`config.mk`:
```
export PLATFORM = ihp-sg13g2
export DESIGN_NAME = mpmc10_rd_data_capture
export DESIGN_NICKNAME = d
export VERILOG_FILES = /design/src/rtl/mpmc10_rd_data_capture.sv
export SDC_FILE = /design/constraint.sdc
export NUM_CORES = 1
export LEC_CHECK = 0
export ABC_AREA = 0
export ABC_CLOCK_PERIOD_IN_PS = 12200
export BUFFER_PORTS_ARGS = -buffer_cell sg13g2_buf_2
export CORE_MARGIN = 18
export CORE_UTILIZATION = 52
export CTS_BUF_LIST = sg13g2_buf_16
export CTS_CLUSTER_SIZE = 6
export DETAILED_ROUTE_END_ITERATION = 6
export HOLD_SLACK_MARGIN = 0.15
export PLACE_DENSITY = 0.86
export SETUP_SLACK_MARGIN = 0.1
export SLEW_MARGIN = 20
export SYNTH_ARGS = -nofsm -noshare
export SYNTH_HDL_FRONTEND = slang
export SYNTH_SLANG_ARGS = --single-unit
```
`constraint.sdc`:
```
create_clock -name clk -period 12.2 [get_ports clk]
set_input_delay 1.22 -clock clk [delete_from_list [all_inputs] [get_ports clk]]
set_output_delay 1.22 -clock clk [all_outputs]
set_load 0.01 [all_outputs]
```
`src/rtl/mpmc10_rd_data_capture.sv`:
```
// MIG read-return capture: tags each issued read, assembles app_rd_data beats into lines,
// and presents lines with their tags over valid/ready. Optional read timeout: MPMC10_RD_TIMEOUT_EN.
module mpmc10_rd_data_capture #(
    parameter int unsigned DW    = 128,
    parameter int unsigned BEATS = 2,
    parameter int unsigned TAGW  = 4,
    parameter int unsigned DEPTH = 8,
    parameter int unsigned TMO   = 1023
) (
    input  logic                       clk,
    input  logic                       rst,
    input  logic                       cmd_issue,
    input  logic [TAGW-1:0]            cmd_tag,
    input  logic                       rd_data_valid,
    input  logic                       rd_data_end,
    input  logic [DW-1:0]              rd_data,
    output logic [DW*BEATS-1:0]        line_o,
    output logic [TAGW-1:0]            line_tag_o,
    output logic                       line_valid_o,
    input  logic                       line_ready_i,
    output logic                       credit_full_o,
    output logic [$clog2(DEPTH):0]     inflight_o,
    output logic [4:0]                 err_o,
    input  logic                       err_clr_i
);

    localparam int unsigned LW = DW * BEATS;
    localparam int unsigned AW = (DEPTH > 1) ? $clog2(DEPTH) : 1;
    localparam int unsigned CW = $clog2(DEPTH) + 1;
    localparam int unsigned BW = (BEATS > 1) ? $clog2(BEATS) : 1;

    typedef enum logic {CAP_IDLE = 1'b0, CAP_BEAT = 1'b1} cap_state_t;

    cap_state_t        state;
    logic [BW-1:0]     beat_cnt;
    logic [LW-1:0]     line_buf;
    logic [LW-1:0]     line_asm_c;

    logic [TAGW-1:0]   tag_mem [DEPTH];
    logic [AW-1:0]     tag_wr;
    logic [AW-1:0]     tag_rd;
    logic [CW-1:0]     tag_cnt;

    logic [LW-1:0]     slot_line;
    logic [TAGW-1:0]   slot_tag;
    logic              slot_valid;

    logic              issue_ok_c;
    logic              issue_err_c;
    logic              tag_empty_c;
    logic              beat_last_c;
    logic              beat_take_c;
    logic              orphan_c;
    logic              done_c;
    logic              end_err_c;
    logic              pop_out_c;
    logic              drop_c;
    logic              tmo_hit_c;
    logic              tag_pop_c;
    logic [CW-1:0]     inflight_nxt_c;

    // Event decode for the current cycle.
    always_comb begin
        issue_ok_c  = cmd_issue & ~credit_full_o;
        issue_err_c = cmd_issue & credit_full_o;
        tag_empty_c = (tag_cnt == '0);
        beat_last_c = 1'b0;
        if (BEATS == 1) begin
            beat_last_c = 1'b1;
        end else begin
            beat_last_c = (state == CAP_BEAT) && (beat_cnt == BW'(BEATS - 1));
        end
        beat_take_c = rd_data_valid & ((state == CAP_BEAT) | ~tag_empty_c);
        orphan_c    = rd_data_valid & (state == CAP_IDLE) & tag_empty_c;
        done_c      = beat_take_c & beat_last_c;
        end_err_c   = beat_take_c & (rd_data_end != beat_last_c);
        pop_out_c   = line_valid_o & line_ready_i;
        drop_c      = done_c & line_valid_o & slot_valid & ~pop_out_c;
        tag_pop_c   = done_c | tmo_hit_c;
        inflight_nxt_c = inflight_o + CW'(issue_ok_c) - CW'(pop_out_c)
                       - CW'(drop_c) - CW'(tmo_hit_c);
    end

    // Completed line: captured beats plus the final beat straight off the bus.
    always_comb begin
        line_asm_c = line_buf;
        line_asm_c[LW-DW +: DW] = rd_data;
    end

`ifdef MPMC10_RD_TIMEOUT_EN
    localparam int unsigned TW = $clog2(TMO + 1);
    logic [TW-1:0] tmo_cnt;

    assign tmo_hit_c = ~tag_empty_c & ~rd_data_valid & (tmo_cnt == TW'(TMO));

    // Cycles since the oldest outstanding read last saw data.
    always_ff @(posedge clk or posedge rst) begin
        if (rst) begin
            tmo_cnt <= '0;
        end else if (tag_empty_c | rd_data_valid | tmo_hit_c) begin
            tmo_cnt <= '0;
        end else begin
            tmo_cnt <= tmo_cnt + TW'(1);
        end
    end
`else
    assign tmo_hit_c = 1'b0;
`endif

    // Tag storage needs no reset; occupancy is tracked by the pointers.
    always_ff @(posedge clk) begin
        if (issue_ok_c) begin
            tag_mem[tag_wr] <= cmd_tag;
        end
    end

    always_ff @(posedge clk or posedge rst) begin
        if (rst) begin
            tag_wr  <= '0;
            tag_rd  <= '0;
            tag_cnt <= '0;
        end else begin
            if (issue_ok_c) begin
                tag_wr <= (tag_wr == AW'(DEPTH - 1)) ? '0 : tag_wr + AW'(1);
            end
            if (tag_pop_c) begin
                tag_rd <= (tag_rd == AW'(DEPTH - 1)) ? '0 : tag_rd + AW'(1);
            end
            tag_cnt <= tag_cnt + CW'(issue_ok_c) - CW'(tag_pop_c);
        end
    end

    // Beat capture FSM; the counter, not rd_data_end, decides where a line ends.
    always_ff @(posedge clk or posedge rst) begin
        if (rst) begin
            state    <= CAP_IDLE;
            beat_cnt <= '0;
            line_buf <= '0;
        end else begin
            case (state)
                CAP_IDLE: begin
                    if (beat_take_c && (BEATS > 1)) begin
                        line_buf[DW-1:0] <= rd_data;
                        beat_cnt         <= BW'(1);
                        state            <= CAP_BEAT;
                    end
                end
                CAP_BEAT: begin
                    if (tmo_hit_c) begin
                        beat_cnt <= '0;
                        state    <= CAP_IDLE;
                    end else if (rd_data_valid) begin
                        line_buf[int'(beat_cnt)*DW +: DW] <= rd_data;
                        if (beat_last_c) begin
                            beat_cnt <= '0;
                            state    <= CAP_IDLE;
                        end else begin
                            beat_cnt <= beat_cnt + BW'(1);
                        end
                    end
                end
                default: begin
                    beat_cnt <= '0;
                    state    <= CAP_IDLE;
                end
            endcase
        end
    end

    // Two-entry output queue: head drives the outputs directly, slot is the spare.
    always_ff @(posedge clk or posedge rst) begin
        if (rst) begin
            line_o       <= '0;
            line_tag_o   <= '0;
            line_valid_o <= 1'b0;
            slot_line    <= '0;
            slot_tag     <= '0;
            slot_valid   <= 1'b0;
        end else if (pop_out_c) begin
            if (slot_valid) begin
                line_o     <= slot_line;
                line_tag_o <= slot_tag;
                if (done_c) begin
                    slot_line <= line_asm_c;
                    slot_tag  <= tag_mem[tag_rd];
                end else begin
                    slot_valid <= 1'b0;
                end
            end else if (done_c) begin
                line_o     <= line_asm_c;
                line_tag_o <= tag_mem[tag_rd];
            end else begin
                line_valid_o <= 1'b0;
            end
        end else if (done_c) begin
            if (!line_valid_o) begin
                line_o       <= line_asm_c;
                line_tag_o   <= tag_mem[tag_rd];
                line_valid_o <= 1'b1;
            end else if (!slot_valid) begin
                slot_line  <= line_asm_c;
                slot_tag   <= tag_mem[tag_rd];
                slot_valid <= 1'b1;
            end
        end
    end

    // Credit accounting and sticky errors; a fresh error beats a same-cycle clear.
    always_ff @(posedge clk or posedge rst) begin
        if (rst) begin
            inflight_o    <= '0;
            credit_full_o <= 1'b0;
            err_o         <= '0;
        end else begin
            inflight_o    <= inflight_nxt_c;
            credit_full_o <= (inflight_nxt_c == CW'(DEPTH));
            err_o         <= (err_clr_i ? 5'b0 : err_o)
                           | {tmo_hit_c, issue_err_c, drop_c, end_err_c, orphan_c};
        end
    end

endmodule

```
==> results of run 1 <==
==> final timing paths <==
check                           slack (ns)  cells past startpoint             end
worst min register to register        0.27                      1       tag_rd[2]
worst max register to register        9.17                     14     line_o[192]
worst max-delay path                  8.54                     15     line_o[192]
max in group asynchronous             9.10                     11      line_o[22]
min in group asynchronous             1.09                      2  slot_line[221]
worst min-delay path                  0.27                      1       tag_rd[2]
==> metal layers <==
layer   share of wire  vias up
Metal5       0.000091        -
Metal2           0.54     9856
Metal1              -    10557
Metal4          0.030        2
Metal3           0.43      463
==> Yosys cell counts, types with 4 or more instances <==
cell / count / area [um2]
nor2_1: 265 / 1920
nand2_1: 14 / 102
buf_8: 70 / 1650
and2_1: 260 / 2360
xnor2_1: 13 / 189
a21oi_2: 241 / 3500
buf_4: 27 / 392
dfrbpq_1: 702 / 34400
mux2_1: 424 / 7690
nand3_1: 6 / 54.4
a22oi_1: 11 / 119
inv_1: 9 / 49.0
mux4_1: 8 / 305
nor3_2: 7 / 114
o21ai_1: 6 / 54.4
nand2b_1: 4 / 36.3
buf_2: 19 / 172
buf_16: 61 / 2770
a21oi_1: 275 / 2490
buf_1: 11 / 79.8
==> logic make-up after synthesis <==
group                  Yosys count  synth area share
AO/OA/AOI/OAI                  535             0.105
XOR/XNOR                        15           0.00371
buffers and inverters          197            0.0870
flip-flops                     702             0.585
multiplexers                   432             0.136
other                            2          0.000247
AND/OR/NAND/NOR                575            0.0820
==> critical path, cell delays in order <==
cell and delay, ns:
buf_2 0.08, nand2_2 0.14, a22oi_1 0.31, buf_1 0.20, buf_1 0.14, buf_1 0.19, buf_1 0.23, buf_1 0.21
buf_1 0.20, buf_1 0.22, buf_1 0.22, buf_1 0.21, buf_1 0.21, nor2_1 0.10, a21oi_2 0.07
==> flip-flops by register name, summed over array words and instances, names as in the netlist, 3 cells and up <==
| signal | flops |
|---|---|
| slot_tag | 4 |
| line_tag_o | 4 |
| tag_cnt | 4 |
| tag_wr | 3 |
| slot_line | 256 |
| line_buf | 128 |
| tag_rd | 3 |
| line_o | 256 |
| inflight_o | 4 |
| err_o | 4 |
| tag_mem | 32 |
==> final cells by class <==
type | instances | area [um2]
Timing Repair Buffer | 755 | 6220
Clock buffer | 177 | 8030
Fill cell | 4934 | 43500
Inverter | 9 | 50.8
Tie cell | 33 | 240
Multi-Input combinational cell | 1557 | 19200
Sequential cell | 702 | 34400
==> power breakdown <==
| group | internal [W] | total (W) | switching [W] |
|---|---|---|---|
| Clock | 0.00211 | 0.00294 | 0.000832 |
| Combinational | 0.00106 | 0.00220 | 0.00114 |
| Sequential | 0.00467 | 0.00514 | 0.000463 |
| Total | 0.00784 | 0.0103 | 0.00244 |
==> through the flow <==
step	cell area, um2	hold slack [ns]
3_5_place_dp	60100	0.273
3_3_place_gp	60100	0.270
2_1_floorplan	59000	0.261
5_1_grt	68200	0.263
4_1_cts	68200	0.279
6_report	68200	0.272
==> run metrics, run 1 <==
status finished with violations; failing checks fanout limit; number of library cell types mapped by synthesis 35; Tmin final 3.66 ns; diode count 0; Metal3 wire len 47300 um; max-fanout violation count 1; router iterations before antenna repair 5; unrepaired setup endpoints after global routing false; via count around 21000; total CTS buffers 166; wl on Metal2 about 59000 um; synthesis-to-layout area growth 16.0%; IO buf count 408; Final setup viols 0; Metal4 usage 0.00353; Data arrival, critical path 3.95 ns; global-route wire length before repair 165000 um; Top FF cell, synth dfrbpq_1; CTS Sinks roughly 700; core area 112000 um2; die area 138000 um2; Finished Layout Cells roughly 3200; antenna violations before repair 0; nets@finish 3363; post-layout util 0.611; Least-Margin Pin Slew 0.408 ns; post-cts sizing count 0; vias in the first global route 21999; Leakage Power 3380 nW; pin count of the biggest net entering global routing 17; Final WS setup 8.54 ns; Power Density ~150 nW/um2; Max-slew headroom 0.837; hold crit path type flip-flop to flip-flop; Yosys warnings 1; grt total ovfl 0; most frequent cells in the layout dfrbpq_1, mux2_1, buf_2; WL per Instance between 30 and 40 um; Reg clk slew, reported paths 0.02 ns; # IOs 410; Vias per Instance 6.46; fin crit share 0.300; hold wc startpoint tag_rd[2]; clock latency on the worst-skew pair 0.42 ns; # Taps 0; crit path max fanout 8; Peak Freq ~0.27 GHz; Seq/Total Area, Yosys 0.585; global-route layer with the greatest usage Metal2; clk buf depth 4; Placed Cells 3056; GRT Resource Usage Total 0.101; Post-CTS Setup Inserts 0; DR DRC count 0; DR WL Metal4 3280 um; Max-cap violations 0; Worst IR Drop VDD 1870 uV; Rows 88; antenna violation net count after detailed routing 0; Metal2 usage in global routing 0.253; worst slack at placement 8.18 ns; share of layout cells above drive strength 1 0.260; reg2reg start beat_cnt; RD Place Congestion 0.532; Post-Route WL 110000 um; Power Total slightly above 0.01 W; H-tree levels 5; aggregate negative setup slack 0 ns; iteration-0 DRC count of the detailed router around 1100; Initial Util 0.526; most common cell after layout, fill and taps aside dfrbpq_1; Critical Path Source Type input pin; Mean Syn Cell Area 23.9 um2; Critical Path Sink Type flip-flop; mapped cell area about 59000 um2; Cells after Synth 2458; Max Slew Vio Count 0; Worst setup startpoint rd_data_valid; cts-stage hold buffer count 0; HPWL Detailed about 80000 um; kind of critical path input pin to flip-flop; FF+latch count, synth 702; post-route clock skew approximately 0.039 ns; Final Hold Viols 0; die span in y 372 um; critical path required time 12.49 ns; CTS tree built; width of the die 372 um; GRT Metal3 Usage 0.158; CTS root buffer buf_16
No activity file was read; power rests on OpenSTA's default activity.
==> inputs of run 2 (changes only) <==
--- a/config.mk
+++ b/config.mk
@@ -6,15 +6,15 @@
 export NUM_CORES = 1
 export LEC_CHECK = 0
 export ABC_AREA = 0
-export ABC_CLOCK_PERIOD_IN_PS = 12200
+export ABC_CLOCK_PERIOD_IN_PS = 3760
 export BUFFER_PORTS_ARGS = -buffer_cell sg13g2_buf_2
 export CORE_MARGIN = 18
-export CORE_UTILIZATION = 52
+export CORE_UTILIZATION = 55
 export CTS_BUF_LIST = sg13g2_buf_16
 export CTS_CLUSTER_SIZE = 6
 export DETAILED_ROUTE_END_ITERATION = 6
 export HOLD_SLACK_MARGIN = 0.15
-export PLACE_DENSITY = 0.86
+export PLACE_DENSITY = 0.87
 export SETUP_SLACK_MARGIN = 0.1
 export SLEW_MARGIN = 20
 export SYNTH_ARGS = -nofsm -noshare
==> constraint.sdc (replaced) <==
create_clock -name clk -period 3.76 [get_ports clk]
set_input_delay 0.376 -clock clk [delete_from_list [all_inputs] [get_ports clk]]
set_output_delay 0.376 -clock clk [all_outputs]
set_load 0.01 [all_outputs]
==> run metrics, run 2 (synthesized netlist as in run 1, its figures left out) <==
status finished with violations; failing checks fanout limit; Reg clk slew, reported paths 0.02 ns; antenna violations before repair 0; global-route wire length before repair about 180000 um; # Taps 0; Worst IR Drop VDD 11600 uV; HPWL Detailed 85100 um; width of the die 363 um; Least-Margin Pin Slew 0.827 ns; Post-Route WL 122000 um; clk buf depth 4; Max Slew Vio Count 0; grt total ovfl 0; nets@finish 3500; Critical Path Source Type input pin; share of layout cells above drive strength 1 0.256; CTS root buffer buf_16; Worst setup startpoint rd_data_valid; Critical-path top delay cell a22oi_1; die area approximately 130000 um2; cell mode on critical path buf_1; H-tree levels 5; biggest regs line_o x256, slot_line x256, line_buf x128; slowest cell delay on critical path roughly 0.68 ns; antenna violation net count after detailed routing 0; CTS tree built; multi-input logic area 19200 um2; synthesis-to-layout area growth 19.7%; Final WS setup 1.45 ns; crit path max fanout 8; Tmin final 2.31 ns; iteration-0 DRC count of the detailed router 1407; unrepaired setup endpoints after global routing false; Fill cells 4243; pin count of the biggest net entering global routing 17; crit path buf inv count 6; IO buf count 408; reg2reg start beat_cnt; router iterations before antenna repair 4; hold depth 2; post-route clock skew about 0.019 ns; # IOs 410; kind of critical path input pin to flip-flop; critical path depth 10; Data arrival, critical path 2.58 ns; max-fanout violation count 1; CTS Sinks 702; critical path required time 4.03 ns; WL per Instance roughly 36 um; Max-slew headroom 0.670; Placement Cell Area approximately 60000 um2; Post-CTS Setup Inserts 0; worst-path cell chain dlygate4sd3_1 -> buf_2 -> nand2_2 -> a22oi_1 -> buf_8 -> buf_4 -> buf_1 -> buf_1 -> nor2_1 -> a21oi_2; core area approximately 110000 um2; Final setup viols 0; worst r2r path cells 8; aggregate negative setup slack 0 ns; RD Place Congestion 0.554; diode count 0; die span in y 363 um; post-layout util 0.663; kind of cell adding the most delay to the critical path buffers and inverters; most common cell after layout, fill and taps aside dfrbpq_1; vias in the first global route ~24000; Rows 86; via count 22490; Final Hold Viols 0; most frequent cells in the layout dfrbpq_1, mux2_1, buf_2; clock latency on the worst-skew pair a little over 0.4 ns; GRT Resource Usage Total 0.118; final instance area ~70000 um2; DR DRC count 0; hold crit path type input pin to flip-flop; Max-cap violations 0; fin crit share 0.613; worst slack at placement 1.38 ns; total CTS buffers 166; storage element area roughly 34000 um2; Vias per Instance 6.67; RR Endpoint line_o[193]; setup slack, reg-to-reg 1.63 ns; Critical Path End line_o[193]; Initial Util 0.554; Critical Path Sink Type flip-flop; Power Density 482 nW/um2; Leakage Power 2970 nW; Peak Freq 0.434 GHz
-- run 2: changes by cell type in the layout (fill, tap and decap cells not counted) --
cell	change
buf_1	+3
dlygate4sd3_1	+112
inv_4	+1
buf_4	+3
inv_2	-1
buf_2	+13
buf_8	+6
-- run 2: layer usage --
metal	global-route usage	vias up	wire length, um
Metal5	0	-	6
Metal3	0.176	666	50600
Metal4	0.00657	2	5140
Metal2	0.305	10977	66200
Metal1	-	10845	-
-- run 2: repair_timing --
action | 4_1_cts | 5_1_grt
hold buffers | 104 | 8
gates resized for setup | 0 | 0
setup endpoints to repair | 0 | 0
hold endpoints to repair | 222 | 11
-- run 2: how the worst min path moves through the flow --
stage | start | endpoint | slack [ns]
final | rd_data[51] | line_buf[51] | 0.21
after global routing | rd_data[27] | line_buf[27] | 0.15
after CTS | rd_data[126] | line_buf[126] | 0.15
after detailed placement | tag_cnt[3] | tag_cnt[3] | 0.28
after global placement | tag_cnt[3] | tag_cnt[3] | 0.28
after floorplan | tag_cnt[3] | tag_cnt[3] | 0.26
-- run 2: area by class of cell --
| type | instances | share of cell area |
|---|---|---|
| Inverter | 9 | 0.000774 |
| Multi-Input combinational cell | 1557 | 0.273 |
| Clock buffer | 177 | 0.114 |
| Tie cell | 33 | 0.00341 |
| Sequential cell | 702 | 0.489 |
| Timing Repair Buffer | 892 | 0.119 |
-- run 2: stage by stage --
| step | instances | hold WS (ns) | power [W] |
|---|---|---|---|
| after global placement | 3081 | 0.276 | 0.0236 |
| final | 3370 | 0.207 | 0.0339 |
| after detailed placement | 3081 | 0.279 | 0.0240 |
| after CTS | 3362 | 0.150 | 0.0338 |
| after global routing | 3370 | 0.151 | 0.0351 |
| after floorplan | 2489 | 0.261 | 0.0223 |
-- run 2: report_power, final --
| part | internal [W] | switching, W | total (W) |
|---|---|---|---|
| logic | 0.00360 | 0.00396 | 0.00755 |
| clock network | 0.00683 | 0.00275 | 0.00959 |
| registers | 0.0152 | 0.00161 | 0.0168 |
==> inputs of run 3 (changes only) <==
--- a/config.mk
+++ b/config.mk
@@ -5,8 +5,8 @@
 export SDC_FILE = /design/constraint.sdc
 export NUM_CORES = 1
 export LEC_CHECK = 0
-export ABC_AREA = 0
-export ABC_CLOCK_PERIOD_IN_PS = 3760
+export ABC_AREA = 1
+export ABC_CLOCK_PERIOD_IN_PS = 2390
 export BUFFER_PORTS_ARGS = -buffer_cell sg13g2_buf_2
 export CORE_MARGIN = 18
 export CORE_UTILIZATION = 55
==> constraint.sdc (replaced) <==
create_clock -name clk -period 2.39 [get_ports clk]
set_input_delay 0.239 -clock clk [delete_from_list [all_inputs] [get_ports clk]]
set_output_delay 0.239 -clock clk [all_outputs]
set_load 0.01 [all_outputs]
==> run metrics, run 3 <==
status finished with violations; failing checks fanout limit; number of library cell types mapped by synthesis 27; crit path max fanout 8; CTS root buffer buf_16; Power Total 0.0515 W; Final setup viols 0; Vias per Instance roughly 6.7; nets@finish 4346; Max-cap violations 0; die area 124000 um2; Synth top area share 0.625; pin count of the biggest net entering global routing 17; synthesis-to-layout area growth 28.0%; Least-Margin Pin Slew between 0.5 and 0.6 ns; Final Hold Viols 0; Reg clk slew, reported paths 0.02 ns; Critical Path Source Type input pin; Yosys warnings 1; fin crit share 0.791; clock latency on the worst-skew pair roughly 0.41 ns; combinational family with the most area after synthesis compound AO/OA/AOI/OAI gates; Max Slew Vio Count 0; RD Place Congestion approximately 0.55; Rows 83; Worst IR Drop VDD around 9400 uV; # IOs 410; diode count 0; DR DRC count 0; mapped cell area about 55000 um2; Compound-Gate Fraction of Synth Area 0.160; kind of critical path input pin to flip-flop; largest area contributor in the netlist dfrbpq_1; Peak Freq 0.529 GHz; iteration-0 DRC count of the detailed router 2563; Tmin final 1.89 ns; Critical Path Sink Type flip-flop; Cells after Synth 3240; biggest regs line_o x256, slot_line x256, line_buf x128; share of layout cells above drive strength 1 0.153; most common cell after layout, fill and taps aside dfrbpq_1; clk buf depth 4; Post-CTS Setup Inserts 0; hold crit path type flip-flop to flip-flop; WHS 0.284 ns; post-route clock skew 0.0223 ns; global-route layer with the greatest usage Metal2; via count ~28000; unrepaired setup endpoints after global routing false; width of the die around 350 um; antenna violations before repair 0; FF+latch count, synth roughly 700; total CTS buffers 166; router iterations before antenna repair 5; Data arrival, critical path 2.13 ns; critical path required time 2.63 ns; setup slack, reg-to-reg 0.57 ns; HPWL Detailed 83400 um; die span in y 352 um; H-tree levels 5; Seq/Total Area, Yosys 0.625; Metal4 usage 0.0175; Post-Route WL 141000 um; simple-gate portion of the synthesized area 0.141; most common cell in the netlist dfrbpq_1; aggregate negative setup slack 0 ns; max-fanout violation count 1; GRT Metal3 Usage 0.204; global-route wire length before repair 208000 um; WL per Instance about 33 um; Initial Util 0.555; GRT Resource Usage Total 0.144; Leakage Power 2510 nW; Top FF cell, synth dfrbpq_1; antenna violation net count after detailed routing 0; IO buf count 408; mux share of post-synthesis cell area 0; most frequent cells in the layout dfrbpq_1, a21oi_1, nor2_1; grt total ovfl 0; CTS tree built; core area 99100 um2; vias in the first global route ~27000; largest cells by area after synthesis dfrbpq_1, a21oi_1, nor2_1; Power Density between 700 and 800 nW/um2; CTS Sinks around 700; # Taps 0; xor/xnor share of the synthesized area 0.00396; Mean Syn Cell Area 17.0 um2; Metal2 usage in global routing 0.371; Post-synth top cells dfrbpq_1, a21oi_1, nor2_1, nand2_1, o21ai_1; Max-slew headroom 0.788
[run 3: cell types whose count changed in the layout (fill, tap and decap cells not counted), sizes merged, moves of 21 or more]
cell / change
buf: +74
nand3: +24
a21oi: +21
nor2: +266
dlygate4sd3: +27
o21ai: +412
and2: -260
inv: +281
nand2: +434
mux2: -424
[run 3: final cells by class]
class                      count  area [um2]
inverter                     290        1600
sequential                   702       34400
timing repair buffer         993        9390
tie                           33         240
clock buffer                 177        8030
multi-input combinational   2021       16700
fill                        3726       28700
[run 3: power breakdown]
| part | internal [W] | switching (W) | total, W |
|---|---|---|---|
| clock | 0.0108 | 0.00449 | 0.0152 |
| sequential | 0.0234 | 0.00227 | 0.0256 |
| combinational | 0.00391 | 0.00667 | 0.0106 |
[run 3: cell families (layout without fill, tap and decap cells)]
family / after synthesis / in the layout
and+or+nand+nor: 1042 / 1042
AOI/OAI and AO/OA: 964 / 964
DFF: 702 / 702
buffers and inverters: 515 / 1460
xor gates and xnor gates: 15 / 15
other: 2 / 33
[run 3: metal layers]
metal,vias up,routed length (um),share of wire
Metal1,12993,-,-
Metal2,13395,70700,0.50
Metal3,1825,56600,0.40
Metal4,32,13100,0.093
Metal5,-,329,0.0023
[run 3: per-stage QoR]
stage / area [um2] / cells / util / setup WS (ns)
2_1_floorplan: 55200 / 3271 / - / 0.486
3_3_place_gp: 60100 / 3900 / 0.606 / 0.714
3_5_place_dp: 60100 / 3900 / 0.606 / 0.650
4_1_cts: 70400 / 4215 / 0.710 / 0.635
5_1_grt: 70400 / 4216 / 0.710 / 0.458
6_report: 70400 / 4216 / 0.710 / 0.499
[run 3: worst paths after layout]
check | startpoint | endpoint | cells past startpoint
max in group asynchronous | rst | line_o[169] | 7
setup / recovery | rd_data_valid | slot_line[211] | 11
setup reg to reg | line_valid_o | slot_line[211] | 11
min in group asynchronous | rst | line_o[61] | 4
hold / removal | line_buf[52] | line_buf[52] | 2
hold reg to reg | line_buf[52] | line_buf[52] | 2
[run 3: repair_timing]
item,4_1_cts,5_1_grt
resized for setup,0,0
hold endpoints to repair,367,1
hold buffers,138,1
[run 3: critical path: stages]
cell,delay (ns)
dlygate4sd3_1,0.36
buf_2,0.11
nand2_2,0.12
inv_2,0.10
nand3_1,0.20
buf_2,0.21
buf_1,0.15
buf_1,0.17
buf_1,0.15
buf_1,0.17
o21ai_1,0.16
